File: src/rtl/filter_seq_ctrl.sv
// Pixel-filter sweep sequencer: issues source reads, writes filtered pixels one cycle later.
// Optional FILTER_SEQ_CYCLES_EN adds a saturating cycle_count output.
module filter_seq_ctrl #(
    parameter int ADDR_BITS = 10,
    parameter int CNT_BITS  = ADDR_BITS + 1
) (
    input  logic                 clk,
    input  logic                 reset,
    input  logic                 start,
    input  logic [CNT_BITS-1:0]  num_pixels,
    input  logic                 pause,
    output logic [ADDR_BITS-1:0] src_addr,
    output logic [ADDR_BITS-1:0] dst_addr,
    output logic                 dst_we,
    output logic                 busy,
    output logic                 done,
    output logic [CNT_BITS-1:0]  pix_done
`ifdef FILTER_SEQ_CYCLES_EN
    ,
    output logic [15:0]          cycle_count
`endif
);

    typedef enum logic [1:0] {IDLE, RUN, DRAIN, DONE} state_t;

    localparam logic [CNT_BITS-1:0] MAX_PIX = CNT_BITS'(1) << ADDR_BITS;

    state_t                state_q, state_d;
    logic [ADDR_BITS-1:0]  src_addr_q, src_addr_d;
    logic [ADDR_BITS-1:0]  dst_addr_q, dst_addr_d;
    logic                  dst_we_q, dst_we_d;
    logic                  busy_q, busy_d;
    logic                  done_q, done_d;
    logic [CNT_BITS-1:0]   pix_done_q, pix_done_d;
    logic [CNT_BITS-1:0]   n_q, n_d;
    logic [CNT_BITS-1:0]   issued_q, issued_d;
    logic                  issue;
    logic                  start_acc;

    assign issue     = (state_q == RUN) && !pause;
    assign start_acc = (state_q == IDLE) && start;

    always_comb begin
        state_d    = state_q;
        src_addr_d = src_addr_q;
        dst_addr_d = issue ? src_addr_q : dst_addr_q;
        dst_we_d   = issue;
        busy_d     = busy_q;
        done_d     = 1'b0;
        pix_done_d = dst_we_q ? pix_done_q + CNT_BITS'(1) : pix_done_q;
        n_d        = n_q;
        issued_d   = issued_q;

        case (state_q)
            IDLE: begin
                if (start) begin
                    pix_done_d = '0;
                    if (num_pixels == '0) begin
                        state_d = DONE;
                        done_d  = 1'b1;
                    end else begin
                        n_d        = (num_pixels > MAX_PIX) ? MAX_PIX : num_pixels;
                        src_addr_d = '0;
                        issued_d   = '0;
                        busy_d     = 1'b1;
                        state_d    = RUN;
                    end
                end
            end
            RUN: begin
                // src_addr stops on the last issued address so a full sweep never wraps
                if (issue) begin
                    issued_d = issued_q + CNT_BITS'(1);
                    if (issued_q + CNT_BITS'(1) == n_q) begin
                        state_d = DRAIN;
                    end else begin
                        src_addr_d = src_addr_q + ADDR_BITS'(1);
                    end
                end
            end
            DRAIN: begin
                state_d = DONE;
                busy_d  = 1'b0;
                done_d  = 1'b1;
            end
            DONE: begin
                state_d = IDLE;
            end
            default: state_d = IDLE;
        endcase
    end

    always_ff @(posedge clk) begin
        if (reset) begin
            state_q    <= IDLE;
            src_addr_q <= '0;
            dst_addr_q <= '0;
            dst_we_q   <= 1'b0;
            busy_q     <= 1'b0;
            done_q     <= 1'b0;
            pix_done_q <= '0;
            n_q        <= '0;
            issued_q   <= '0;
        end else begin
            state_q    <= state_d;
            src_addr_q <= src_addr_d;
            dst_addr_q <= dst_addr_d;
            dst_we_q   <= dst_we_d;
            busy_q     <= busy_d;
            done_q     <= done_d;
            pix_done_q <= pix_done_d;
            n_q        <= n_d;
            issued_q   <= issued_d;
        end
    end

    assign src_addr = src_addr_q;
    assign dst_addr = dst_addr_q;
    assign dst_we   = dst_we_q;
    assign busy     = busy_q;
    assign done     = done_q;
    assign pix_done = pix_done_q;

`ifdef FILTER_SEQ_CYCLES_EN
    logic [15:0] cycle_count_q, cycle_count_d;

    // Counting through the done cycle makes the final value equal the start-to-done latency
    always_comb begin
        cycle_count_d = cycle_count_q;
        if (start_acc) begin
            cycle_count_d = '0;
        end else if ((busy_q || done_q) && cycle_count_q != 16'hFFFF) begin
            cycle_count_d = cycle_count_q + 16'd1;
        end
    end

    always_ff @(posedge clk) begin
        if (reset) begin
            cycle_count_q <= '0;
        end else begin
            cycle_count_q <= cycle_count_d;
        end
    end

    assign cycle_count = cycle_count_q;
`else
    logic unused_start_acc;
    assign unused_start_acc = start_acc;
`endif

endmodule

File: config.mk
export PLATFORM = ihp-sg13g2
export DESIGN_NAME = filter_seq_ctrl
export DESIGN_NICKNAME = d
export VERILOG_FILES = /design/src/rtl/filter_seq_ctrl.sv
export SDC_FILE = /design/constraint.sdc
export NUM_CORES = 1
export LEC_CHECK = 0
export BUFFER_PORTS_ARGS = -buffer_cell sg13g2_buf_2
export CAP_MARGIN = 15
export CORE_ASPECT_RATIO = 0.7
export CORE_UTILIZATION = 57
export DETAILED_ROUTE_END_ITERATION = 10
export PLACE_DENSITY_LB_ADDON = 0.3
export SYNTH_ARGS = -nofsm -noshare
export SYNTH_HDL_FRONTEND = slang
export SYNTH_SLANG_ARGS = --single-unit
File: constraint.sdc
create_clock -name clk -period 2.1 [get_ports clk]
set_clock_uncertainty 0.1 [all_clocks]
set_input_delay 0.42 -clock clk [delete_from_list [all_inputs] [get_ports clk]]
set_output_delay 0.42 -clock clk [all_outputs]
set_load 0.02 [all_outputs]
# Word-level counts from Yosys, hierarchy flattened
# Cells that the tools add are included.
# totals
ff_bits	58
inputBits	15
out_inout_bits	34
word_cells	58
# classes
n_reduce_logical	11
n_bitwise	1
order_cmp	1
addsub	3
n_mux	24
n_eq_ne	9
# ops
operator	n
2-to-1 mux 11 bit	7
2-to-1 mux 10 bit	4
adder 11 x 1 -> 11 bit, second input constant	2
case mux 11 bit (2 select lines)	1
case mux 10 bit (2 select lines)	1
== test 11 bit	1
greater-than comparator 11 bit, second input constant	1
logical NOT 11 bit	1
adder 10 x 1 -> 10 bit, second input constant	1
AND reduction 3 bit	3
2-to-1 mux 2 bit	4
inequality test 2 bit, second input constant	4
case mux 2 bit (4 select lines)	1
AND reduction 5 bit	1
== test 2 bit, second input constant	2
2-to-1 mux 1 bit	4
case mux 1 bit (2 select lines)	2
AND reduction 4 bit	1
nonzero test 2 bit	2
== test 2 x 1 -> 1 bit, second input constant	1
logical NOT 2 bit	1
inequality test 2 x 1 -> 1 bit, second input constant	1
logical AND 1 bit	1
logical NOT 1 bit	1
NOT 1 bit	1

# Longest topological paths before layout
# Gate-level depths: netlist of run 1.
# depth
word_depth	5
ltp_mapped	9
mapped_depth_nobuf	7

# Worst setup path after synthesis of run 1
# No wires, ideal clock.
# synth_timing
path_type	reg2reg
start	register issued_q[5]
end	register src_addr_q[2], in the netlist src_addr[2]
arrival_time_ps	1434
synth_period_minus_slack_ps	1656
stages_incl_launch_ff	9
setup_ps	122
slack_ps	444
required_ps	1878
path_buffers	1
cell_sequence	dfrbpq_1 -> nand4_1 -> nor2_2 -> mux2_1 -> a221oi_1 -> a21o_1 -> buf_8 -> nor3_1 -> mux2_1
# synth_via
elab_chain_len	4
# synth_rtl
item	line_no	text
start, declared	36	logic [CNT_BITS-1:0] issued_q, issued_d;
start signal, assigned	113	issued_q <= issued_d;
adder 11 x 1 -> 11 bit	74	if (issued_q + CNT_BITS'(1) == n_q) begin
== test 11 bit	74	
inequality test 2 bit (no source line)	--	
AND reduction 5 bit (no source line)	--	
end signal, assigned	106	src_addr_q <= src_addr_d;
end, declared	29	logic [ADDR_BITS-1:0] src_addr_q, src_addr_d;
# No other way between the ends.
# A chain may end at the register's enable or synchronous reset.

# Worst setup path after layout of run 1
# layout_timing
start	register issued_q[1]
end	register src_addr_q[2], in the netlist src_addr[2]
# Same word-level chain as after synthesis.

==> results of run 1 <==
==> worst min-delay path, delay by kind of cell <==
family | cells | cell delay (ns)
compound gates | 1 | 0.06
simple gates | 1 | 0.04
buf+inv | 1 | 0.06
==> metal layers <==
metal	vias to the layer above	GRT usage (%)
Metal2	1292	21.1
Metal5	-	0
Metal4	2	0.276
Metal3	103	13.2
Metal1	1507	-
==> layout by cell type, fill, tap and decap left out, types with 2 or more instances in the layout <==
cell type	netlist	final
dfrbpq_1	58	58
tiehi	1	58
buf_2	3	52
nand2_1	48	48
a21oi_1	43	43
nor2_1	35	35
buf_1	18	26
inv_1	11	17
buf_8	1	16
nand3_1	14	14
o21ai_1	14	14
nand3b_1	12	12
xnor2_1	11	11
a21o_1	11	11
xor2_1	11	11
nor4_1	9	9
nor2b_1	8	8
nand4_1	8	8
nor3_1	6	6
mux2_1	6	6
nand2b_1	6	6
a22oi_1	6	6
and2_1	4	4
a221oi_1	4	4
or3_1	3	3
and4_1	2	2
nor2_2	2	2
a21oi_2	2	2
or2_1	2	2
==> layout make-up <==
type                    instances  area share, %
clock buffers                  17           5.55
repair buffers                 78           9.35
flip-flops and latches         58           40.2
clock inverters                 6          0.462
tie cells                      58           5.96
inverters                      11          0.847
multi-input cells             269           37.6
==> metrics by stage <==
step / area, µm² / instances / setup WS (ns)
after floorplan: 6160 / 418 / 0.444
after global routing: 7070 / 497 / 0.142
after CTS: 7070 / 497 / 0.286
after global placement: 6640 / 474 / 0.308
after detailed placement: 6640 / 474 / 0.182
final: 7070 / 497 / 0.239
==> final timing paths <==
kind	from	endpoint	cells after the start
min reg2reg	dst_addr[6]$_SDFFE_PP0P_	dst_addr[6]$_SDFFE_PP0P_	2
min	num_pixels[8]	n_q[8]$_SDFFE_PP0P_	3
max	issued_q[1]$_SDFFE_PP0P_	src_addr[2]$_SDFFE_PP0P_	9
max reg2reg	issued_q[1]$_SDFFE_PP0P_	src_addr[2]$_SDFFE_PP0P_	9
==> registers in the layout, indices dropped and copies added, names as in the netlist <==
| register | flops |
|---|---|
| src_addr | 10 |
| issued_q | 11 |
| dst_we | 1 |
| dst_addr | 10 |
| pix_done | 11 |
| state_q | 2 |
| n_q | 11 |
| busy | 1 |
| done | 1 |
==> power breakdown <==
group | total, mW | internal, mW | switching, mW
clock | 0.895 | 0.580 | 0.315
sequential | 1.52 | 1.51 | 0.00984
combinational | 0.145 | 0.0503 | 0.0946
total | 2.56 | 2.14 | 0.419
==> kinds of logic after synthesis <==
family	after synthesis	synth area share, %
buffers and inverters	33	4.20
XOR/XNOR	22	5.56
flip-flops	58	49.4
AND/OR/NAND/NOR	161	24.7
multiplexers	6	1.89
other	1	0.126
AO/OA/AOI/OAI	80	14.1
==> summary.md, run 1 <==
| Metric | Value |
|---|---|
| Synthesized instance count | around 360 |
| Worst-skew pair later-pin latency | 0.32 ns |
| Largest net degree at the start of global routing | 17 |
| Most frequent cell after synthesis | dfrbpq_1 |
| Hold WC Path Type | in -> reg |
| Pins over their fanout limit | 1 |
| RSZ-0062 raised after global routing | no |
| Die Wd | 155 µm |
| Num tapcells | 0 |
| Synth top area share | between 40 and 50% |
| Metal3 wire length | 4800 µm |
| Ranking of synthesized cells by area | dfrbpq_1 (49%), a21oi_1 (6.8%), nand2_1 (6.1%) |
| Max cap viols | 0 |
| Detailed-router iteration count before antenna repair | 4 |
| Initial antenna violation count | 0 |
| Synth Warn # | 1 |
| Main synth FF type | dfrbpq_1 |
| Site Rows | 21 |
| Final TNS setup | 0 ns |
| CP delay by family, top | compound AO/OA/AOI/OAI gates |
| Critical path arrival | 1.96 ns |
| Congestion Overflow GR | 0 |
| Final hold vios | 0 |
| Core Util, Final | 74.5% |
| Fillcell total | 437 |
| Final WL | around 11000 µm |
| CTS Hold Bufs | 0 |
| Final ANT Viol Nets | 0 |
| Critical Path Fanout Max | 6 |
| Failing checks | max-fanout violations |
| Post-detailed-route via-to-cell ratio | 5.84 |
| Crit path top cell by count | mux2_1 |
| Fin crit period | 1.86 ns |
| Multi-input logic area | 2660 µm² |
| Max-slew violations | 0 |
| Total core area | 9490 µm² |
| Metal4 wire length | between 400 and 500 µm |
| Largest area contributor in the netlist | dfrbpq_1 |
| Seq cells post-synth | slightly below 60 |
| Worst setup EP type | flop |
| Fin crit share | 88.6% |
| Worst slew pin tran | around 0.27 ns |
| Fraction of layout cells with a size suffix above 1 | 14.9% |
| Synth top cells by count | dfrbpq_1 (58), nand2_1 (48), a21oi_1 (43), nor2_1 (35), buf_1 (18) |
| Iter 0 DRT Violations | 235 |
| CP peak stage delay | 0.27 ns |
| Maximum achievable frequency | 0.537 GHz |
| Post-Syn Area | 5750 µm² |
| Final setup violating endpoints | 0 |
| Clock root cell | buf_4 |
| Lkg Pwr | roughly 190 nW |
| DIE AREA | 18500 µm² |
| First-pass GRT wire length | 17700 µm |
| Hpwl dp | 8550 µm |
| Gates resized, CTS repair | 0 |
| Syn_area_per_cell | roughly 16 µm² |
| Crit path max-delay cell type | a221oi_1 |
| WP buf/inv | 2 |
| Fin Hold WS | 0.198 ns |
| GPL Wtd Cong | 0.482 |
| Relative slew slack | about nine tenths |
| Top layer in use | Metal5 |
| WL/cell | between 20 and 25 µm |
| R2R setup slack | 0.24 ns |
| Die H | approximately 120 µm |
| CTS Buf Count | 17 |
| Sequential fraction of the synthesis area | a little under 50% |
| Synth unique cells | 31 |
| Buffers on Ports | 48 |
| CTS sink cnt | 58 |
| Power Dens Cells | 363 nW/µm² |
| Post-route DRC violation count | 0 |
| N_diodes | 0 |
| Tot GR Track Use | 8.40% |
| Storage cell area | 2840 µm² |
| Clk slew on worst S/H paths | 0.03 ns |
| Setup bufs post-CTS | 0 |
| DRT Metal2 WL | 5740 µm |
| Worst-path cell chain | nand3_1 -> buf_1 -> mux2_1 -> a22oi_1 -> a221oi_1 -> a21o_1 -> buf_2 -> nor3_1 -> mux2_1 |
| # IOs | 49 |
| DR vias | 2904 |
| CTS max path bufs | 2 |
| Area growth, synth to finish | 22.9% |
| NumNets Final | approximately 500 |
| Worst setup path class | reg -> reg |
| Peak supply drop | about 4.6 mV |
| Initial Utilization | 60.6% |
| CP Launch Type | flop |
| Design Power | 2.56 mW |
| CTS tree | built |
| Vias in the first global route | 2889 |
| Status | finished with violations |
| Htree depth | 4 |
| Critical path data required time | ~2.2 ns |
(Power assumes the default switching activity.)
==> run 2, diff against run 1 <==
Settings changed: CORE_MARGIN from default to 25, CORE_UTILIZATION 57 to 60.
Clock period 2.1 ns to 2.3 ns, I/O delays scaled along.
==> run 2 against run 1 <==
Compared with the run above:
- the flow still finishes with violations (max-fanout violations)
- core utilization is 1.6 points higher
- sequential power is 9% lower
- die area is 19% higher
- combinational power is 11% lower
- critical path depth is 1 lower
- clock power is 8.2% lower
- total power is 8.6% lower
- critical endpoint is now src_addr[8]$_SDFFE_PP0P_
- first-iteration DRC count is 28% lower
- clock-buffer cell count stayed put
==> summary.md, run 2 (synthesis results as in run 1) <==
| Metric | Value |
|---|---|
| Status | finished with violations |
| Failing checks | max-fanout violations |
| Total core area | 9220 µm² (-2.8%) |
| CTS Hold Bufs | 0 (unchanged) |
| GPL Wtd Cong | 0.494 (+2.6%) |
| Peak supply drop | 3.69 mV (-19%) |
| Place WS | 0.196 ns (+0.0138 ns) |
| Detailed-router iteration count before antenna repair | 4 (unchanged) |
| Die Wd | 167 µm (+7.7%) |
| First-pass GRT wire length | 17900 µm (+0.73%) |
| NumNets Final | 502 (-1.2%) |
| Max cap viols | 0 (unchanged) |
| Fin crit share | 92.8% (+4.2 points) |
| Cell Count, Final, Fillers Out | 491 (-1.2%) |
| Power Dens Cells | 334 nW/µm² (-7.9%) |
| WL/cell | 23.0 µm (+3.4%) |
| Relative slew slack | 85.6% (-3.6 points) |
| Dpl cells | 468 (-1.3%) |
| N_diodes | 0 (unchanged) |
| Metal3 wire length | 4710 µm (-1.9%) |
| Die H | 132 µm (+11%) |
| Final WL | 11300 µm (+2.2%) |
| Fin crit period | 2.13 ns (+0.274 ns) |
| Critical path data required time | 2.41 ns (+0.21 ns) |
| Max-slew violations | 0 (unchanged) |
| Metal4 GRT Util | 0% (-0.28 points) |
| Tot GR Track Use | 7.00% (-1.4 points) |
| DIE AREA | 22000 µm² (+19%) |
| Metal4 wire length | 347 µm (-29%) |
| Metal2 Use GR | 18.4% (-2.7 points) |
| Post-route DRC violation count | 0 (unchanged) |
| Congestion Overflow GR | 0 (unchanged) |
| Initial Utilization | 62.3% (+1.8 points) |
| Lkg Pwr | 172 nW (-8.7%) |
| Fillcell total | 426 (-2.5%) |
| Worst setup margin | 0.165 ns (-0.0735 ns) |
| Global Route Metal3 Usage | 10.5% (-2.7 points) |
| Buffers on Ports | 48 (unchanged) |
| Most frequent cells in the layout | dfrbpq_1 (58), tiehi (58), nand2_1 (48), buf_2 (48), a21oi_1 (43) |
| Worst slew pin tran | 0.360 ns (+0.0914 ns) |
| Initial antenna violation count | 0 (unchanged) |
| Fraction of layout cells with a size suffix above 1 | 14.3% (-0.63 points) |
| CTS sink cnt | 58 (unchanged) |
| Iter 0 DRT Violations | 169 (-28%) |
| CP Launch Type | flop |
| Worst setup EP type | flop |
| Vias in the first global route | 2930 (+1.4%) |
| Hold WC Path Type | reg -> reg |
| Top Usage Layer GRT | Metal2 |
| Core Util, Final | 76.1% (+1.6 points) |
| CTS Buf Count | 17 (unchanged) |
| Critical path arrival | 2.25 ns (+0.29 ns) |
| # IOs | 49 (unchanged) |
| Final setup violating endpoints | 0 (unchanged) |
| Area growth, synth to finish | 22.0% |
| Post-detailed-route via-to-cell ratio | 5.85 (about the same) |
| Worst-skew pair later-pin latency | 0.33 ns (about the same) |
| Final TNS setup | 0 ns (unchanged) |
| Final hold vios | 0 (unchanged) |
| Hpwl dp | 8640 µm (+1.0%) |
| Pins over their fanout limit | 1 (unchanged) |
| Multi-input logic area | 2660 µm² (unchanged) |
| Clock root cell | buf_4 |
| Largest net degree at the start of global routing | 17 (unchanged) |
| Maximum achievable frequency | 0.468 GHz (-13%) |
| Gates resized, CTS repair | 0 (unchanged) |
| Worst setup path class | reg -> reg |
| Site Rows | 21 (unchanged) |
| RSZ-0062 raised after global routing | no |
| Num tapcells | 0 (unchanged) |
| Clk slew on worst S/H paths | 0.03 ns (about the same) |
| DRT Metal2 WL | 6220 µm (+8.3%) |
| DR vias | 2870 (-1.2%) |
| Design Power | 2.34 mW (-8.6%) |
| Critical Path Fanout Max | 6 (unchanged) |
| Setup bufs post-CTS | 0 (unchanged) |
| CTS tree | built |
| CTS max path bufs | 2 (unchanged) |
| Htree depth | 4 (unchanged) |
| Storage cell area | 2840 µm² (unchanged) |
| Final ANT Viol Nets | 0 (unchanged) |
## run 2: cell count changes in the layout (fill, tap and decap cells not counted), sizes merged
cell,delta
buf,-6
## run 2: per-stage QoR
step / hold slack, ns / area [µm²]
after floorplan: 0.181 / 6160
after global placement: 0.187 / 6590
after detailed placement: 0.192 / 6590
after CTS: 0.202 / 7010
after global routing: 0.206 / 7010
final: 0.198 / 7010
## run 2: layout make-up
| class | count | share of cell area (%) |
|---|---|---|
| Sequential cell | 58 | 40.5 |
| Multi-Input combinational cell | 269 | 37.9 |
| Timing Repair Buffer | 72 | 8.69 |
| Tie cell | 58 | 6.00 |
| Clock buffer | 17 | 5.59 |
| Inverter | 11 | 0.854 |
| Clock inverter | 6 | 0.466 |
## run 2: path summary, 6_finish.rpt
check                                              start                  endpoint  slack, ns  depth (start not counted)
worst max register to register  issued_q[1]$_SDFFE_PP0P_  src_addr[8]$_SDFFE_PP0P_       0.17                          8
worst max-delay path            issued_q[1]$_SDFFE_PP0P_  src_addr[8]$_SDFFE_PP0P_       0.17                          8
worst min register to register  dst_addr[7]$_SDFFE_PP0P_  dst_addr[7]$_SDFFE_PP0P_       0.20                          2
worst min-delay path            dst_addr[7]$_SDFFE_PP0P_  dst_addr[7]$_SDFFE_PP0P_       0.20                          2
## run 2: critical path, stage by stage, from the launching register on
cell,delay (ns)
dfrbpq_1,0.24
nand3_1,0.31
nor2_2,0.23
mux2_1,0.21
a221oi_1,0.33
a21o_1,0.27
buf_1,0.15
nor4_1,0.06
a21o_1,0.11
## run 2: where the power goes
group          internal [mW]  switching, mW
Clock                  0.530          0.292
Sequential              1.38        0.00924
Combinational         0.0439         0.0850
## run 2: per-layer routing
| layer | vias to the layer above | share of wire, % |
|---|---|---|
| Metal1 | 1492 | - |
| Metal4 | 0 | 3.1 |
| Metal5 | - | 0 |
| Metal3 | 73 | 42 |
| Metal2 | 1305 | 55 |
==> run 3, diff against run 2 <==
Settings changed: RECOVER_POWER from default to 100, SLEW_MARGIN from default to 5.
==> run 3 against run 2 <==
Compared with the run above:
- the flow still finishes with violations (max-fanout violations)
- total power decreased by 0.14%
- clock power barely moved
- fmax up 0.41%
- register-to-register slack about the same
- worst hold slack worse by 0.0026 ns
- clock-buffer cell count stayed put
- critical path depth did not move
==> summary.md, run 3 (synthesis results as in run 1) <==
| Metric | Value |
|---|---|
| Critical Path Fanout Max | 6 (unchanged) |
| Lkg Pwr | 170 nW (-1.1%) |
| Crit path max-delay cell type | nand3_1 |
| Core Util, Final | 75.3% (-0.73 points) |
| Largest net degree at the start of global routing | 17 (unchanged) |
| CTS max path bufs | 2 (unchanged) |
| CP peak stage delay | 0.32 ns (about the same) |
| Crit path top cell by count | a21o_1 |
| Fin crit period | 2.13 ns (-0.00879 ns) |
| Status | finished with violations |
| Clk slew on worst S/H paths | 0.03 ns (about the same) |
| Final hold vios | 0 (unchanged) |
| Die H | 132 µm (unchanged) |
| DR vias | 2834 (-1.3%) |
| Worst setup margin | 0.174 ns (+0.00879 ns) |
| Worst setup path class | reg -> reg |
| CTS tree | built |
| Total core area | 9220 µm² (unchanged) |
| Congestion Overflow GR | 0 (unchanged) |
| Max cap viols | 0 (unchanged) |
| Relative slew slack | 85.9% (+0.25 points) |
| R2R setup slack | 0.17 ns (about the same) |
| # IOs | 49 (unchanged) |
| Iter 0 DRT Violations | 175 (+3.6%) |
| DIE AREA | 22000 µm² (unchanged) |
| Fin Hold WS | 0.196 ns (-0.00262 ns) |
| RSZ-0062 raised after global routing | no |
| Post-detailed-route via-to-cell ratio | 5.77 (-1.3%) |
| First-pass GRT wire length | 17900 µm (unchanged) |
| R2R depth | 8 (unchanged) |
| Design Power | 2.34 mW (-0.14%) |
| Max-slew violations | 0 (unchanged) |
| Maximum achievable frequency | 0.470 GHz (+0.41%) |
| N_diodes | 0 (unchanged) |
| Critical path depth | 8 (unchanged) |
| Final ANT Viol Nets | 0 (unchanged) |
| Initial Utilization | 62.3% (unchanged) |
| Pins over their fanout limit | 1 (unchanged) |
| Worst-path cell chain | nand3_1 -> nor2_2 -> mux2_1 -> a221oi_1 -> a21o_1 -> buf_1 -> nor4_1 -> a21o_1 |
| Power Dens Cells | 337 nW/µm² (+0.82%) |
| WL/cell | 22.9 µm (-0.11%) |
| CTS sink cnt | 58 (unchanged) |
| Critical path arrival | 2.24 ns (about the same) |
| Final TNS setup | 0 ns (unchanged) |
| Area growth, synth to finish | 20.9% |
| Failing checks | max-fanout violations |
| Num tapcells | 0 (unchanged) |
| Clock root cell | buf_4 |
| Worst setup EP type | flop |
| CTS Buf Count | 17 (unchanged) |
| Hpwl dp | 8640 µm (unchanged) |
| Worst-skew pair later-pin latency | 0.33 ns (about the same) |
| Fin crit share | 92.4% (-0.38 points) |
| Buffers on Ports | 48 (unchanged) |
| Final WL | 11300 µm (-0.11%) |
| Post-route DRC violation count | 0 (unchanged) |
| Crit Reg-Reg Startpoint | issued_q[1]$_SDFFE_PP0P_ |
| Most common cell after layout, fill and taps aside | buf_1 |
| CP endpoint | src_addr[8]$_SDFFE_PP0P_ |
| CP delay by family, top | compound AO/OA/AOI/OAI gates |
| Critical path data required time | 2.41 ns (about the same) |
| Tot GR Track Use | 7.00% (unchanged) |
| Fraction of layout cells with a size suffix above 1 | 6.92% (-7.3 points) |
| CP Launch Type | flop |
| Crit path launch | issued_q[1]$_SDFFE_PP0P_ |
| Die Wd | 167 µm (unchanged) |
| WP buf/inv | 1 (unchanged) |
| Setup bufs post-CTS | 0 (unchanged) |
| Most frequent cells in the layout | buf_1 (59), dfrbpq_1 (58), tiehi (58) |
| Final setup violating endpoints | 0 (unchanged) |
| NumNets Final | 502 (unchanged) |
| GPL Wtd Cong | 0.494 (unchanged) |
| Htree depth | 4 (unchanged) |
| Min-delay src | dst_addr[7]$_SDFFE_PP0P_ |
| Place WS | 0.196 ns (unchanged) |
| Vias in the first global route | 2930 (unchanged) |
| Site Rows | 21 (unchanged) |
| Hold WC Path Type | reg -> reg |
| Worst slew pin tran | 0.354 ns (-0.00626 ns) |
| Peak supply drop | 3.46 mV (-6.4%) |
| Detailed-router iteration count before antenna repair | 4 (unchanged) |
| Reg2Reg Capture Point | src_addr[8]$_SDFFE_PP0P_ |
| CTS Hold Bufs | 0 (unchanged) |
| Initial antenna violation count | 0 (unchanged) |
-- run 3: cell count changes in the layout (fill, tap and decap cells not counted) --
cell,delta
buf_1,+35
buf_2,-35
nor2_1,+1
nor2_2,-1
-- run 3: layout make-up --
class                      count  area [µm²]
clock inverter                 6        32.7
inverter                      11        59.9
clock buffer                  17         392
timing repair buffer          72         546
sequential                    58        2840
tie                           58         421
fill                         443        2270
multi-input combinational    269        2650
-- run 3: how the worst min path moves through the flow --
stage                                     to  slack, ns  cells after the start
finish              dst_addr[7]$_SDFFE_PP0P_       0.20                      2
global route             n_q[2]$_SDFFE_PP0P_       0.21                      3
CTS                 dst_addr[7]$_SDFFE_PP0P_       0.20                      2
detailed placement  dst_addr[7]$_SDFFE_PP0P_       0.19                      2
global placement    dst_addr[1]$_SDFFE_PP0P_       0.19                      2
floorplan                n_q[2]$_SDFFE_PP0P_       0.18                      2
-- run 3: power by group --
part	internal (mW)	switching [mW]
sequential	1.38	0.00912
clock	0.530	0.290
combinational	0.0429	0.0849
-- run 3: worst min-delay path: cells and delay by family (launching register included) --
family | cells | cell delay (ns)
flops | 1 | 0.17
compound gates | 1 | 0.05
simple gates | 1 | 0.03
-- run 3: through the flow --
stage	cell area, µm²	std cells
finish	6950	491
global route	6950	491
CTS	7010	491
detailed placement	6590	468
global placement	6590	468
floorplan	6160	418
-- run 3: repair_timing --
item	in CTS	in global routing
endpoints found under the hold margin	0	0
setup endpoints to repair	0	1
resized for setup	0	0
-- run 3: routing by layer --
layer   share of wire (%)  global-route usage (%)  routed length (µm)  vias to the layer above
Metal4                2.7                       0                 309                        2
Metal1                  -                       -                   -                     1492
Metal5               0.15                       0                  17                        -
Metal3                 42                    10.5                4680                       68
Metal2                 56                    18.4                6260                     1272
